--- src/rtl/keyboard_pkg.sv ---
// Shared types and constants for the PS/2 keyboard buffer.
// KEYBOARD_PARITY_CHECK_EN selects whether the odd-parity helper is used by the receiver.
package keyboard_pkg;

  typedef enum logic [1:0] {
    RX_IDLE,
    RX_DATA,
    RX_PARITY,
    RX_STOP
  } rx_state_t;

  localparam int KBD_VALID_BIT = 15;
  localparam int KBD_OVF_BIT   = 14;
  localparam int PS2_DATA_BITS = 8;

  // PS/2 uses odd parity: data bits plus parity bit must contain an odd number of ones.
  function automatic logic odd_parity_ok(input logic [PS2_DATA_BITS-1:0] data, input logic parity);
    return ^{data, parity};
  endfunction

endpackage

--- src/rtl/keyboard_buffer_ps2_receiver.sv ---
// PS/2 frame receiver: pin synchronizers, falling-edge detect, frame FSM and timeout.
// Defining KEYBOARD_PARITY_CHECK_EN rejects frames failing the odd-parity check.
module ps2_receiver
  import keyboard_pkg::*;
#(
  parameter int TIMEOUT_CYCLES = 50000
) (
  input  logic                     clk,
  input  logic                     reset_n,
  input  logic                     ps2_clk,
  input  logic                     ps2_data,
  output logic [PS2_DATA_BITS-1:0] code,
  output logic                     push
);

  localparam int TW = (TIMEOUT_CYCLES > 1) ? $clog2(TIMEOUT_CYCLES + 1) : 1;
  localparam logic [TW-1:0] TIMEOUT_LAST = TW'(TIMEOUT_CYCLES - 1);
  localparam int BW = $clog2(PS2_DATA_BITS);
  localparam logic [BW-1:0] LAST_BIT = BW'(PS2_DATA_BITS - 1);

  logic clk_meta, clk_sync, clk_prev;
  logic data_meta, data_sync;
  logic fall;

  rx_state_t                state;
  logic [BW-1:0]            bit_cnt;
  logic [PS2_DATA_BITS-1:0] shift;
  logic [TW-1:0]            timer;
`ifdef KEYBOARD_PARITY_CHECK_EN
  logic                     parity_bit;
`endif

  // Idle PS/2 lines are high, so the synchronizers reset high to avoid a false edge.
  always_ff @(posedge clk) begin
    if (!reset_n) begin
      clk_meta  <= 1'b1;
      clk_sync  <= 1'b1;
      clk_prev  <= 1'b1;
      data_meta <= 1'b1;
      data_sync <= 1'b1;
    end else begin
      clk_meta  <= ps2_clk;
      clk_sync  <= clk_meta;
      clk_prev  <= clk_sync;
      data_meta <= ps2_data;
      data_sync <= data_meta;
    end
  end

  assign fall = clk_prev & ~clk_sync;

  always_ff @(posedge clk) begin
    if (!reset_n) begin
      state      <= RX_IDLE;
      bit_cnt    <= '0;
      shift      <= '0;
      code       <= '0;
      push       <= 1'b0;
      timer      <= '0;
`ifdef KEYBOARD_PARITY_CHECK_EN
      parity_bit <= 1'b0;
`endif
    end else begin
      push <= 1'b0;
      if (state != RX_IDLE && !fall && timer == TIMEOUT_LAST) begin
        state <= RX_IDLE;
        timer <= '0;
      end else begin
        if (fall || state == RX_IDLE) timer <= '0;
        else                          timer <= timer + 1'b1;

        if (fall) begin
          unique case (state)
            RX_IDLE: begin
              if (!data_sync) begin
                state   <= RX_DATA;
                bit_cnt <= '0;
              end
            end
            RX_DATA: begin
              shift   <= {data_sync, shift[PS2_DATA_BITS-1:1]};
              bit_cnt <= bit_cnt + 1'b1;
              if (bit_cnt == LAST_BIT) state <= RX_PARITY;
            end
            RX_PARITY: begin
`ifdef KEYBOARD_PARITY_CHECK_EN
              parity_bit <= data_sync;
`endif
              state <= RX_STOP;
            end
            RX_STOP: begin
`ifdef KEYBOARD_PARITY_CHECK_EN
              if (data_sync && odd_parity_ok(shift, parity_bit)) begin
`else
              if (data_sync) begin
`endif
                code <= shift;
                push <= 1'b1;
              end
              state <= RX_IDLE;
            end
            default: state <= RX_IDLE;
          endcase
        end
      end
    end
  end

endmodule

--- src/rtl/keyboard_buffer.sv ---
// Keyboard scan-code FIFO feeding the KEYBOARD bus word; each bus read strobe pops one entry.
// Build option KEYBOARD_PARITY_CHECK_EN enables parity rejection in the receiver.
module keyboard_buffer
  import keyboard_pkg::*;
#(
  parameter int DEPTH          = 16,
  parameter int TIMEOUT_CYCLES = 50000
) (
  input  logic                   CLK,
  input  logic                   RESET_N,
  input  logic                   PS2_CLK,
  input  logic                   PS2_DATA,
  input  logic                   ENABLE_KEYBOARD_DATA_BUS,
  output logic [15:0]            KEYBOARD,
  output logic                   KEY_AVAILABLE,
  output logic [$clog2(DEPTH):0] FIFO_COUNT
);

  localparam int AW = $clog2(DEPTH);
  localparam logic [AW:0] FULL_COUNT = (AW + 1)'(DEPTH);

  logic [PS2_DATA_BITS-1:0] rx_code;
  logic                     rx_push;

  logic [PS2_DATA_BITS-1:0] mem [DEPTH];
  logic [AW-1:0]            wr_ptr, rd_ptr;
  logic [AW:0]              count;
  logic                     overflow;
  logic                     strobe_prev;

  logic pop_req, empty, full, do_pop, do_push;
  logic [PS2_DATA_BITS-1:0] head;

  ps2_receiver #(
    .TIMEOUT_CYCLES(TIMEOUT_CYCLES)
  ) u_rx (
    .clk     (CLK),
    .reset_n (RESET_N),
    .ps2_clk (PS2_CLK),
    .ps2_data(PS2_DATA),
    .code    (rx_code),
    .push    (rx_push)
  );

  assign pop_req = ENABLE_KEYBOARD_DATA_BUS & ~strobe_prev;
  assign empty   = (count == '0);
  assign full    = (count == FULL_COUNT);
  assign do_pop  = pop_req & ~empty;
  assign do_push = rx_push & (~full | do_pop);

  always_ff @(posedge CLK) begin
    if (do_push) mem[wr_ptr] <= rx_code;
  end

  // A push into a full FIFO survives only when the head is being popped in the same cycle.
  always_ff @(posedge CLK) begin
    if (!RESET_N) begin
      wr_ptr      <= '0;
      rd_ptr      <= '0;
      count       <= '0;
      overflow    <= 1'b0;
      strobe_prev <= 1'b0;
    end else begin
      strobe_prev <= ENABLE_KEYBOARD_DATA_BUS;
      if (do_push) wr_ptr <= wr_ptr + 1'b1;
      if (do_pop)  rd_ptr <= rd_ptr + 1'b1;
      unique case ({do_push, do_pop})
        2'b10:   count <= count + 1'b1;
        2'b01:   count <= count - 1'b1;
        default: count <= count;
      endcase
      if (pop_req && overflow)             overflow <= 1'b0;
      else if (rx_push && full && !do_pop) overflow <= 1'b1;
    end
  end

  always_comb begin
    head = empty ? '0 : mem[rd_ptr];
    KEYBOARD = '0;
    KEYBOARD[KBD_VALID_BIT] = ~empty;
    KEYBOARD[KBD_OVF_BIT]   = overflow;
    KEYBOARD[PS2_DATA_BITS-1:0] = head;
  end

  assign KEY_AVAILABLE = ~empty;
  assign FIFO_COUNT    = count;

endmodule
--- config.mk ---
export PLATFORM = asap7
export DESIGN_NAME = keyboard_buffer
export DESIGN_NICKNAME = d
export VERILOG_FILES = /design/src/rtl/keyboard_pkg.sv /design/src/rtl/keyboard_buffer_ps2_receiver.sv /design/src/rtl/keyboard_buffer.sv
export SDC_FILE = /design/constraint.sdc
export NUM_CORES = 1
export LEC_CHECK = 0
export BUFFER_PORTS_ARGS = -buffer_cell BUFx4_ASAP7_75t_R
export CORE_ASPECT_RATIO = 0.75
export CORE_MARGIN = 1
export CORE_UTILIZATION = 32
export CORNER = TC
export CTS_BUF_LIST = BUFx16f_ASAP7_75t_R
export CTS_CLUSTER_DIAMETER = 25
export DETAILED_ROUTE_END_ITERATION = 10
export GPL_ROUTABILITY_DRIVEN = 0
export HOLD_SLACK_MARGIN = 15.0
export SKIP_CTS_REPAIR_TIMING = 1
export SYNTH_ARGS = -nofsm -noshare
export SYNTH_HDL_FRONTEND = slang
export SYNTH_SLANG_ARGS = --single-unit
--- constraint.sdc ---
# times in ps, capacitances in fF
create_clock -name CLK -period 730 [get_ports CLK]
set_clock_uncertainty 15 [all_clocks]
set_input_delay 109.5 -clock CLK [delete_from_list [all_inputs] [get_ports CLK]]
set_output_delay 109.5 -clock CLK [all_outputs]
set_load 5 [all_outputs]
==> results of run 1 <==
==> worst register-to-register path, stage by stage, from the launching register on <==
cell and delay [ps]:
DFFHQNx1 74, AND5x1 60, NOR2x1 34, AND2x2 37, FAx1 33, INVx1 21, FAx1 32, AOI211x1 23
OR3x1 37, AOI21x1 12
==> cell usage after synthesis <==
master      n
AND4x1      6
AOI21x1   108
AND2x4      4
XOR2x2      4
OR5x1       5
AND5x1      3
DFFHQNx1  190
AO21x1     26
AOI211x1    3
BUFx3       2
BUFx2      75
NOR2x1     20
OR3x1      45
AND3x2      6
AO31x2      2
AND3x1     30
OR2x2      10
NAND2x1   129
AND2x2    117
OA211x2    79
AND4x2      1
OA21x2     35
TIELOx1     1
INVx1      99
OAI21x1     6
FAx1        2
BUFx6f      1
OR4x1      11
XNOR2x2     2
==> worst max-delay path by stage <==
stage,start,endpoint,slack [ps],depth (start not counted)
floorplan,FIFO_COUNT[3],KEYBOARD[6],344,5
global placement,flop,KEYBOARD[3],257,7
detailed placement,flop,KEYBOARD[3],257,7
CTS,flop,KEYBOARD[3],187,7
global route,flop,KEYBOARD[3],172,7
finish,flop,KEYBOARD[5],189,6
==> sequential cells by signal, indices dropped and copies added, names as in the netlist, 2 cells and up, named ones only <==
| name | cells |
|---|---|
| u_rx.bit_cnt | 3 |
| mem | 128 |
| wr_ptr | 4 |
| rd_ptr | 4 |
| u_rx.timer | 16 |
| u_rx.shift | 8 |
| u_rx.state | 2 |
| FIFO_COUNT | 5 |
| u_rx.code | 8 |
==> metal layers <==
| metal | vias up | GRT usage, % |
|---|---|---|
| M7 | - | 0 |
| M6 | 0 | 0 |
| M5 | 0 | 1.23 |
| M4 | 47 | 1.79 |
| M3 | 314 | 12.3 |
| M2 | 4655 | 15.7 |
| M1 | 3327 | - |
==> cells by family (layout without fill, tap and decap cells) <==
logic type	Yosys count	count (layout)	share of synthesized area [%]
xor+xnor	6	6	0.735
flops	190	190	42.3
other cells	1	6	0.0334
fa+ha+maj	2	2	0.312
simple gates	387	387	26.5
compound gates	259	259	22.4
buf+inv	177	162	7.73
==> per-stage QoR <==
stage          instances  worst slack, ps
2_1_floorplan       1027              344
3_3_place_gp        1108              257
3_5_place_dp        1108              257
4_1_cts             1140              187
5_1_grt             1140              172
6_report            1140              189
==> power groups by stage <==
stage	Sequential, mW	Clock, mW	Combinational (mW)
after floorplan	0.334	0	0.188
after global placement	0.337	0	0.235
after detailed placement	0.337	0	0.235
after CTS	0.329	0.319	0.236
after global routing	0.329	0.330	0.244
final	0.328	0.316	0.234
==> area by class of cell <==
cell class	count	share of cell area (%)
multi-input cells	654	46.8
repair buffers	31	2.19
clock inverters	14	1.23
inverters	99	3.10
clock buffers	18	4.13
flip-flops and latches	190	39.7
tie cells	6	0.188
well taps	128	2.67
==> flow_summary.json, run 1 <==
{
  "cp_slowest_cell": "DFFHQNx3",
  "netlist.area_leader.share_pct": 42.3,
  "die_h_um": 19.5,
  "nNetsFinal": 1006,
  "hold_slack_ps": 31.1,
  "grt_pass1_vias": 7588,
  "wl_m4_um": 149,
  "io_buffers": 20,
  "clk_pin_slew_ps": 15,
  "die_area_um2": 495,
  "setup_tns_ps": 0,
  "cp_top_family": "flip-flops",
  "cp.arrival_ps": 417,
  "clock.fmax_mhz": 1850,
  "hold_path.startpoint": "u_rx.data_meta",
  "critPathBufInv": 2,
  "worstPathMaxFanout": 45,
  "post_drt_wl_per_cell_um": 2.22,
  "r2r_cells": 9,
  "clk_latency_ps": 63,
  "critical_path.reg2reg.endpoint": "FIFO_COUNT[3]",
  "final_area_um2": 140,
  "mostFrequentLayoutCell": "DFFHQNx1",
  "drt_wl_total_um": 2540,
  "antenna_left": 0,
  "io-pin-count": 27,
  "rsz0062_at_grt": "false",
  "power.internal_uw": 613,
  "max_slew.worst_pin.slew_ps": 230,
  "rr_startpoint": "FIFO_COUNT[3]",
  "grt_max_degree": 46,
  "max_slew_margin_pct": 28.3,
  "cts_tree": "built",
  "clkPwrFrac_pct": 36.0,
  "fin_util_pct": 34.7,
  "final_cell_mix": "189 x DFFHQNx1, 129 x NAND2x1, 117 x AND2x2, 108 x AOI21x1, 99 x INVx1",
  "avgViaCountPerCell": 7.32,
  "top_layer_used": "M5",
  "ys_types": 29,
  "syn-instance-count": 1022,
  "p_comb_share_pct": 26.7,
  "setup_violations": 0,
  "syn_area_um2": 131,
  "synth_area_leaders": "DFFHQNx1 42%, AOI21x1 9.6%, NAND2x1 8.6%",
  "h-tree-depth": 4,
  "sw_frac_of_total_pct": 30.2,
  "period_share_pct": 74.2,
  "endpoint_kind": "output pin",
  "overflow": 0,
  "maxCapViolations": 0,
  "fillerInstances": 1844,
  "syn_area_per_cell_um2": 0.128,
  "period_needed_ps": 541,
  "cts.path.max_buffers": 2,
  "via_count": 8343,
  "hold_depth": 1,
  "drive_above_1_share_pct": 32.0,
  "yosysWarnings": 1,
  "slowest_delay_ps": 120,
  "worst_setup_path_start_kind": "flop",
  "seqCellArea_um2": 55.4,
  "yosysTopAreaCell": "DFFHQNx1",
  "crit_chain": "BUFx6f > OA211x2 > OR3x1 > AND3x1 > AO21x1 > BUFx4",
  "hold_class": "flop to flop",
  "dpl_cell_area_um2": 132,
  "rows": 64,
  "root_buffer": "BUFx16f",
  "grt_use_total_pct": 6.36,
  "wl_m3_um": 1210,
  "p_leak_nw": 143,
  "clock-sinks": 190,
  "seqPwrFrac_pct": 37.4,
  "slew_viol_final": 0,
  "drtPass1Iterations": 4,
  "multiInputGateArea_um2": 65.4,
  "peakVddDrop_v": 0.00186,
  "cts-buffers-inserted": 17,
  "area_delta_synth_final_pct": 6.68,
  "post-dp-hpwl_um": 1720,
  "yosysSeqAreaShare_pct": 42.3,
  "hold_viol": 0,
  "antenna_cells": 0,
  "start_util_pct": 32.5,
  "critical_path_required_ps": 606,
  "drc_errors": 0,
  "drt_iter0_markers": 117,
  "worstSetupPathType": "flop to output pin",
  "coreArea_um2": 403,
  "grt_pass1_wl_um": 3960,
  "total_power_uw": 879,
  "drt-m2-wl_um": 1140,
  "die_x_um": 25.4,
  "status": "finished clean",
  "p_per_area_mw_per_mm2": 6290,
  "worstHoldEndpoint": "u_rx.data_sync",
  "netSwitchingPower_uw": 265,
  "r2r_setup_slack_ps": 340,
  "ys_ff_latch": 190
}
Power figures use the tool's default switching activity.
==> run 2, diff against run 1 <==
==> constraint.sdc (replaced) <==
# times in ps, capacitances in fF
create_clock -name CLK -period 500 [get_ports CLK]
set_clock_uncertainty 15 [all_clocks]
set_input_delay 75 -clock CLK [delete_from_list [all_inputs] [get_ports CLK]]
set_output_delay 75 -clock CLK [all_outputs]
set_load 5 [all_outputs]
==> run 2 against run 1 <==
Against the previous run: critical path depth unchanged; setup slack worse by 170 ps; sequential cell count unchanged; utilization up 0.54 points; global-route usage up 0.43 points; total power up 51%; register-to-register slack worse by 240 ps; sequential power up 45%.
==> flow_summary.json, run 2 (synthesized netlist as in run 1, its figures left out) <==
{
  "status": "finished clean",
  "io_buffers": 20,
  "setup_tns_ps": 0,
  "post-dp-hpwl_um": 1880,
  "drc_errors": 0,
  "peakVddDrop_v": 0.00322,
  "drtPass1Iterations": 4,
  "total_power_mw": 1.32,
  "critical_path_required_ps": 410,
  "drt_iter0_markers": 182,
  "die_h_um": 19.5,
  "coreArea_um2": 403,
  "antenna_left": 0,
  "overflow": 0,
  "rows": 64,
  "setup_violations": 0,
  "fin_util_pct": 35.2,
  "grt_max_degree": 51,
  "avgViaCountPerCell": 7.50,
  "final_area_um2": 142,
  "die_x_um": 25.4,
  "worstPathMaxFanout": 50,
  "slew_viol_final": 0,
  "wl_m3_um": 1200,
  "drt-m2-wl_um": 1300,
  "clk_latency_ps": 65,
  "nNetsFinal": 1007,
  "p_per_area_mw_per_mm2": 9330,
  "final_cell_mix": "189 x DFFHQNx1, 129 x NAND2x1, 117 x AND2x2, 108 x AOI21x1, 99 x INVx1",
  "cts-buffers-inserted": 17,
  "clock-sinks": 190,
  "cts_tree": "built",
  "cp_slowest_cell": "DFFHQNx3",
  "mostFrequentLayoutCell": "DFFHQNx1",
  "crit_chain": "BUFx10 > OA211x2 > OR3x1 > AND3x1 > AO21x1 > BUFx4",
  "rsz0062_at_grt": "false",
  "period_needed_ps": 482,
  "fillerInstances": 1825,
  "hold_viol": 0,
  "p_leak_nw": 144,
  "slowest_delay_ps": 106,
  "grt_pass1_vias": 7453,
  "area_delta_synth_final_pct": 8.33,
  "hold_class": "primary input to flop",
  "endpoint_kind": "output pin",
  "cp.arrival_ps": 392,
  "antenna_cells": 0,
  "h-tree-depth": 4,
  "maxCapViolations": 0,
  "worstSetupPathType": "flop to output pin",
  "period_share_pct": 96.5,
  "clock.fmax_mhz": 2070,
  "drive_above_1_share_pct": 32.1,
  "start_util_pct": 32.5,
  "post_drt_wl_per_cell_um": 2.41,
  "die_area_um2": 495,
  "dpl_cell_area_um2": 132,
  "top_register": "mem",
  "wl_m4_um": 204,
  "max_slew.worst_pin.slew_ps": 249,
  "max_slew_margin_pct": 22.0,
  "largest_reg_flops": 128,
  "io-pin-count": 27,
  "cts.path.max_buffers": 2,
  "clk_pin_slew_ps": 18,
  "drt_wl_total_um": 2750,
  "worst_setup_path_start_kind": "flop",
  "grt_pass1_wl_um": 4220,
  "root_buffer": "BUFx16f",
  "reg.largest.list": "mem: 128 flops, u_rx.timer: 16 flops",
  "via_count": 8560,
  "grt_use_total_pct": 6.79
}
run 2: cell count changes in the layout (fill, tap and decap cells not counted), moves of 2 or more:
cell / change
INVx5: -4
CKINVDCx8: +3
INVx2: -2
INVx3: -3
CKINVDCx11: +3
run 2: worst paths after layout:
kind / end / depth (start not counted) / slack (ps) / start
max reg2reg: FIFO_COUNT[3] / 9 / 104 / FIFO_COUNT[3]
max: KEYBOARD[7] / 6 / 18 / flop
min: u_rx.clk_meta / 2 / 24 / PS2_CLK
min reg2reg: u_rx.data_sync / 1 / 30 / u_rx.data_meta
run 2: layout make-up:
type | instances | area (µm²) | area share, %
multi-input combinational | 654 | 65.4 | 46.1
timing repair buffer | 32 | 3.27 | 2.30
inverter | 99 | 4.33 | 3.05
tap | 128 | 3.73 | 2.63
clock buffer | 17 | 5.45 | 3.84
tie | 6 | 0.262 | 0.185
sequential | 190 | 55.4 | 39.1
clock inverter | 15 | 3.99 | 2.82
run 2: critical path: cells and delay by family (launching register included):
family | cells | cell delay, ps
and+or+nand+nor | 2 | 49
DFF | 1 | 106
AOI/OAI and AO/OA | 2 | 73
buffers and inverters | 2 | 86
run 2: where the power goes:
part	leakage [nW]	internal [mW]	switching (mW)
sequential	40.9	0.464	0.0113
combinational	91.5	0.169	0.176
clock	12.0	0.265	0.238
run 2: metrics by stage:
step           hold slack (ps)  setup WS, ps  std cells
2_1_floorplan             30.7           130       1027
3_3_place_gp              31.3          89.0       1109
3_5_place_dp              31.4          93.7       1109
4_1_cts                   22.1          20.2       1141
5_1_grt                   21.9          8.19       1141
6_report                  24.4          17.7       1141
run 2: per-layer routing:
layer | vias up | share of wire (%) | GRT usage, %
M5 | 0 | 1.3 | 1.24
M3 | 424 | 44 | 11.9
M7 | - | 0 | 0
M1 | 3329 | - | -
M6 | 0 | 0 | 0
M4 | 44 | 7.4 | 1.64
M2 | 4763 | 47 | 18.5
==> run 3, diff against run 2 <==
==> constraint.sdc (replaced) <==
# times in ps, capacitances in fF
create_clock -name CLK -period 450 [get_ports CLK]
set_clock_uncertainty 15 [all_clocks]
set_input_delay 67.5 -clock CLK [delete_from_list [all_inputs] [get_ports CLK]]
set_output_delay 67.5 -clock CLK [all_outputs]
set_load 5 [all_outputs]
==> run 3 against run 2 <==
Against the previous run: setup slack worse by 12 ps; global-route usage down 0.37 points; highest routed layer unchanged; via count down 2.3%; clock-buffer cell count up 3; combinational power up 10%; largest power group is now registers; first-iteration DRC count down 0.55%; utilization down 0.52 points; sequential cell count unchanged; sequential share of layout area up 0.60 points.
==> flow_summary.json, run 3 (synthesized netlist as in run 1, its figures left out) <==
{
  "grt_use_total_pct": 6.42,
  "clock-sinks": 190,
  "wl_m3_um": 1230,
  "final_cell_mix": "188 x DFFHQNx1, 129 x NAND2x1, 117 x AND2x2, 108 x AOI21x1, 103 x INVx1",
  "nNetsFinal": 1008,
  "h-tree-depth": 4,
  "dpl_cell_area_um2": 132,
  "p_per_area_mw_per_mm2": 10200,
  "reg.largest.list": "mem: 128 flops, u_rx.timer: 16 flops",
  "hold_viol": 0,
  "drive_above_1_share_pct": 31.8,
  "peakVddDrop_v": 0.00431,
  "cp_top_family": "compound AO/OA/AOI/OAI gates",
  "rsz0062_at_grt": "false",
  "die_x_um": 25.4,
  "drtPass1Iterations": 4,
  "hold_class": "primary input to flop",
  "critPathBufInv": 2,
  "worst_setup_path_start_kind": "flop",
  "period_share_pct": 98.8,
  "grt_max_degree": 81,
  "crit_cells": 6,
  "antenna_cells": 0,
  "top_layer_used": "M5",
  "largest_reg_flops": 128,
  "drt_iter0_markers": 181,
  "worstPathMaxFanout": 48,
  "clk_pin_slew_ps": 13,
  "drc_errors": 0,
  "final_area_um2": 140,
  "post-dp-hpwl_um": 1740,
  "cts.path.max_buffers": 2,
  "max_slew.worst_pin.slew_ps": 235,
  "period_needed_ps": 445,
  "die_h_um": 19.5,
  "coreArea_um2": 403,
  "io_buffers": 20,
  "root_buffer": "BUFx16f",
  "p_leak_nw": 144,
  "worstSetupPathType": "flop to output pin",
  "dp.cells": 1110,
  "antenna_left": 0,
  "pre_cts_ws_ps": 61.7,
  "cts_tree": "built",
  "critical_path_required_ps": 368,
  "setup_violations": 0,
  "avgViaCountPerCell": 7.33,
  "top_register": "mem",
  "status": "finished clean",
  "r2r_cells": 9,
  "grt_pass1_vias": 7349,
  "clock.fmax_mhz": 2250,
  "clk_latency_ps": 63,
  "fin_util_pct": 34.7,
  "drt_wl_total_um": 2600,
  "grt_pass1_wl_um": 4000,
  "hold_depth": 2,
  "cp_slowest_cell": "DFFHQNx3",
  "hold_slack_ps": 20.7,
  "area_delta_synth_final_pct": 6.72,
  "fin_cells": 1141,
  "start_util_pct": 32.5,
  "via_count": 8359,
  "drt-m2-wl_um": 1200,
  "crit_chain": "BUFx6f > OA211x2 > OR3x1 > AND3x1 > AO21x1 > BUFx4",
  "max_slew_margin_pct": 26.7,
  "setup_ws_ps": 5.36,
  "cts-buffers-inserted": 17,
  "die_area_um2": 495,
  "post_drt_wl_per_cell_um": 2.28,
  "mostFrequentLayoutCell": "DFFHQNx1",
  "rows": 64,
  "cp.arrival_ps": 362,
  "hold_path.startpoint": "PS2_CLK",
  "slew_viol_final": 0,
  "wl_m4_um": 126,
  "rr_startpoint": "FIFO_COUNT[2]",
  "slowest_delay_ps": 75,
  "overflow": 0,
  "maxCapViolations": 0,
  "io-pin-count": 27,
  "endpoint_kind": "output pin"
}
==> run 3: cell count changes in the layout (fill, tap and decap cells not counted), sizes merged <==
cell     previous run  this run
BUF                49        53
CKINVDC             9         0
INV               105       110
==> run 3: final cells by class <==
class / instances / area [µm²]
tie cells: 6 / 0.262
fillers: 1826 / 263
multi-input cells: 654 / 65.4
clock buffers: 20 / 6.42
inverters: 99 / 4.34
clock inverters: 11 / 0.758
flip-flops and latches: 190 / 55.4
well taps: 128 / 3.73
repair buffers: 33 / 3.41
==> run 3: through the flow <==
stage	TNS, ps	power, mW
final	0	1.43
after CTS	-0.206	1.43
after global placement	0	0.924
after global routing	0	1.47
after detailed placement	0	0.924
after floorplan	0	0.847
==> run 3: final timing paths <==
check | to | slack (ps)
worst max-delay path | KEYBOARD[4] | 5
worst min-delay path | u_rx.clk_meta | 21
worst max register to register | FIFO_COUNT[3] | 70
worst min register to register | u_rx.clk_sync | 27
==> run 3: layer usage <==
metal / GRT usage (%) / vias to the layer above
M7: 0 / -
M6: 0 / 0
M5: 1.12 / 0
M4: 1.63 / 45
M3: 12.2 / 313
M2: 16.3 / 4671
M1: - / 3330
==> run 3: where the power goes <==
part	internal [mW]	total [mW]	leakage [nW]	switching [mW]
clock	0.311	0.518	11.0	0.206
sequential	0.519	0.530	41.0	0.0108
combinational	0.187	0.380	91.9	0.193
total	1.02	1.43	144	0.411
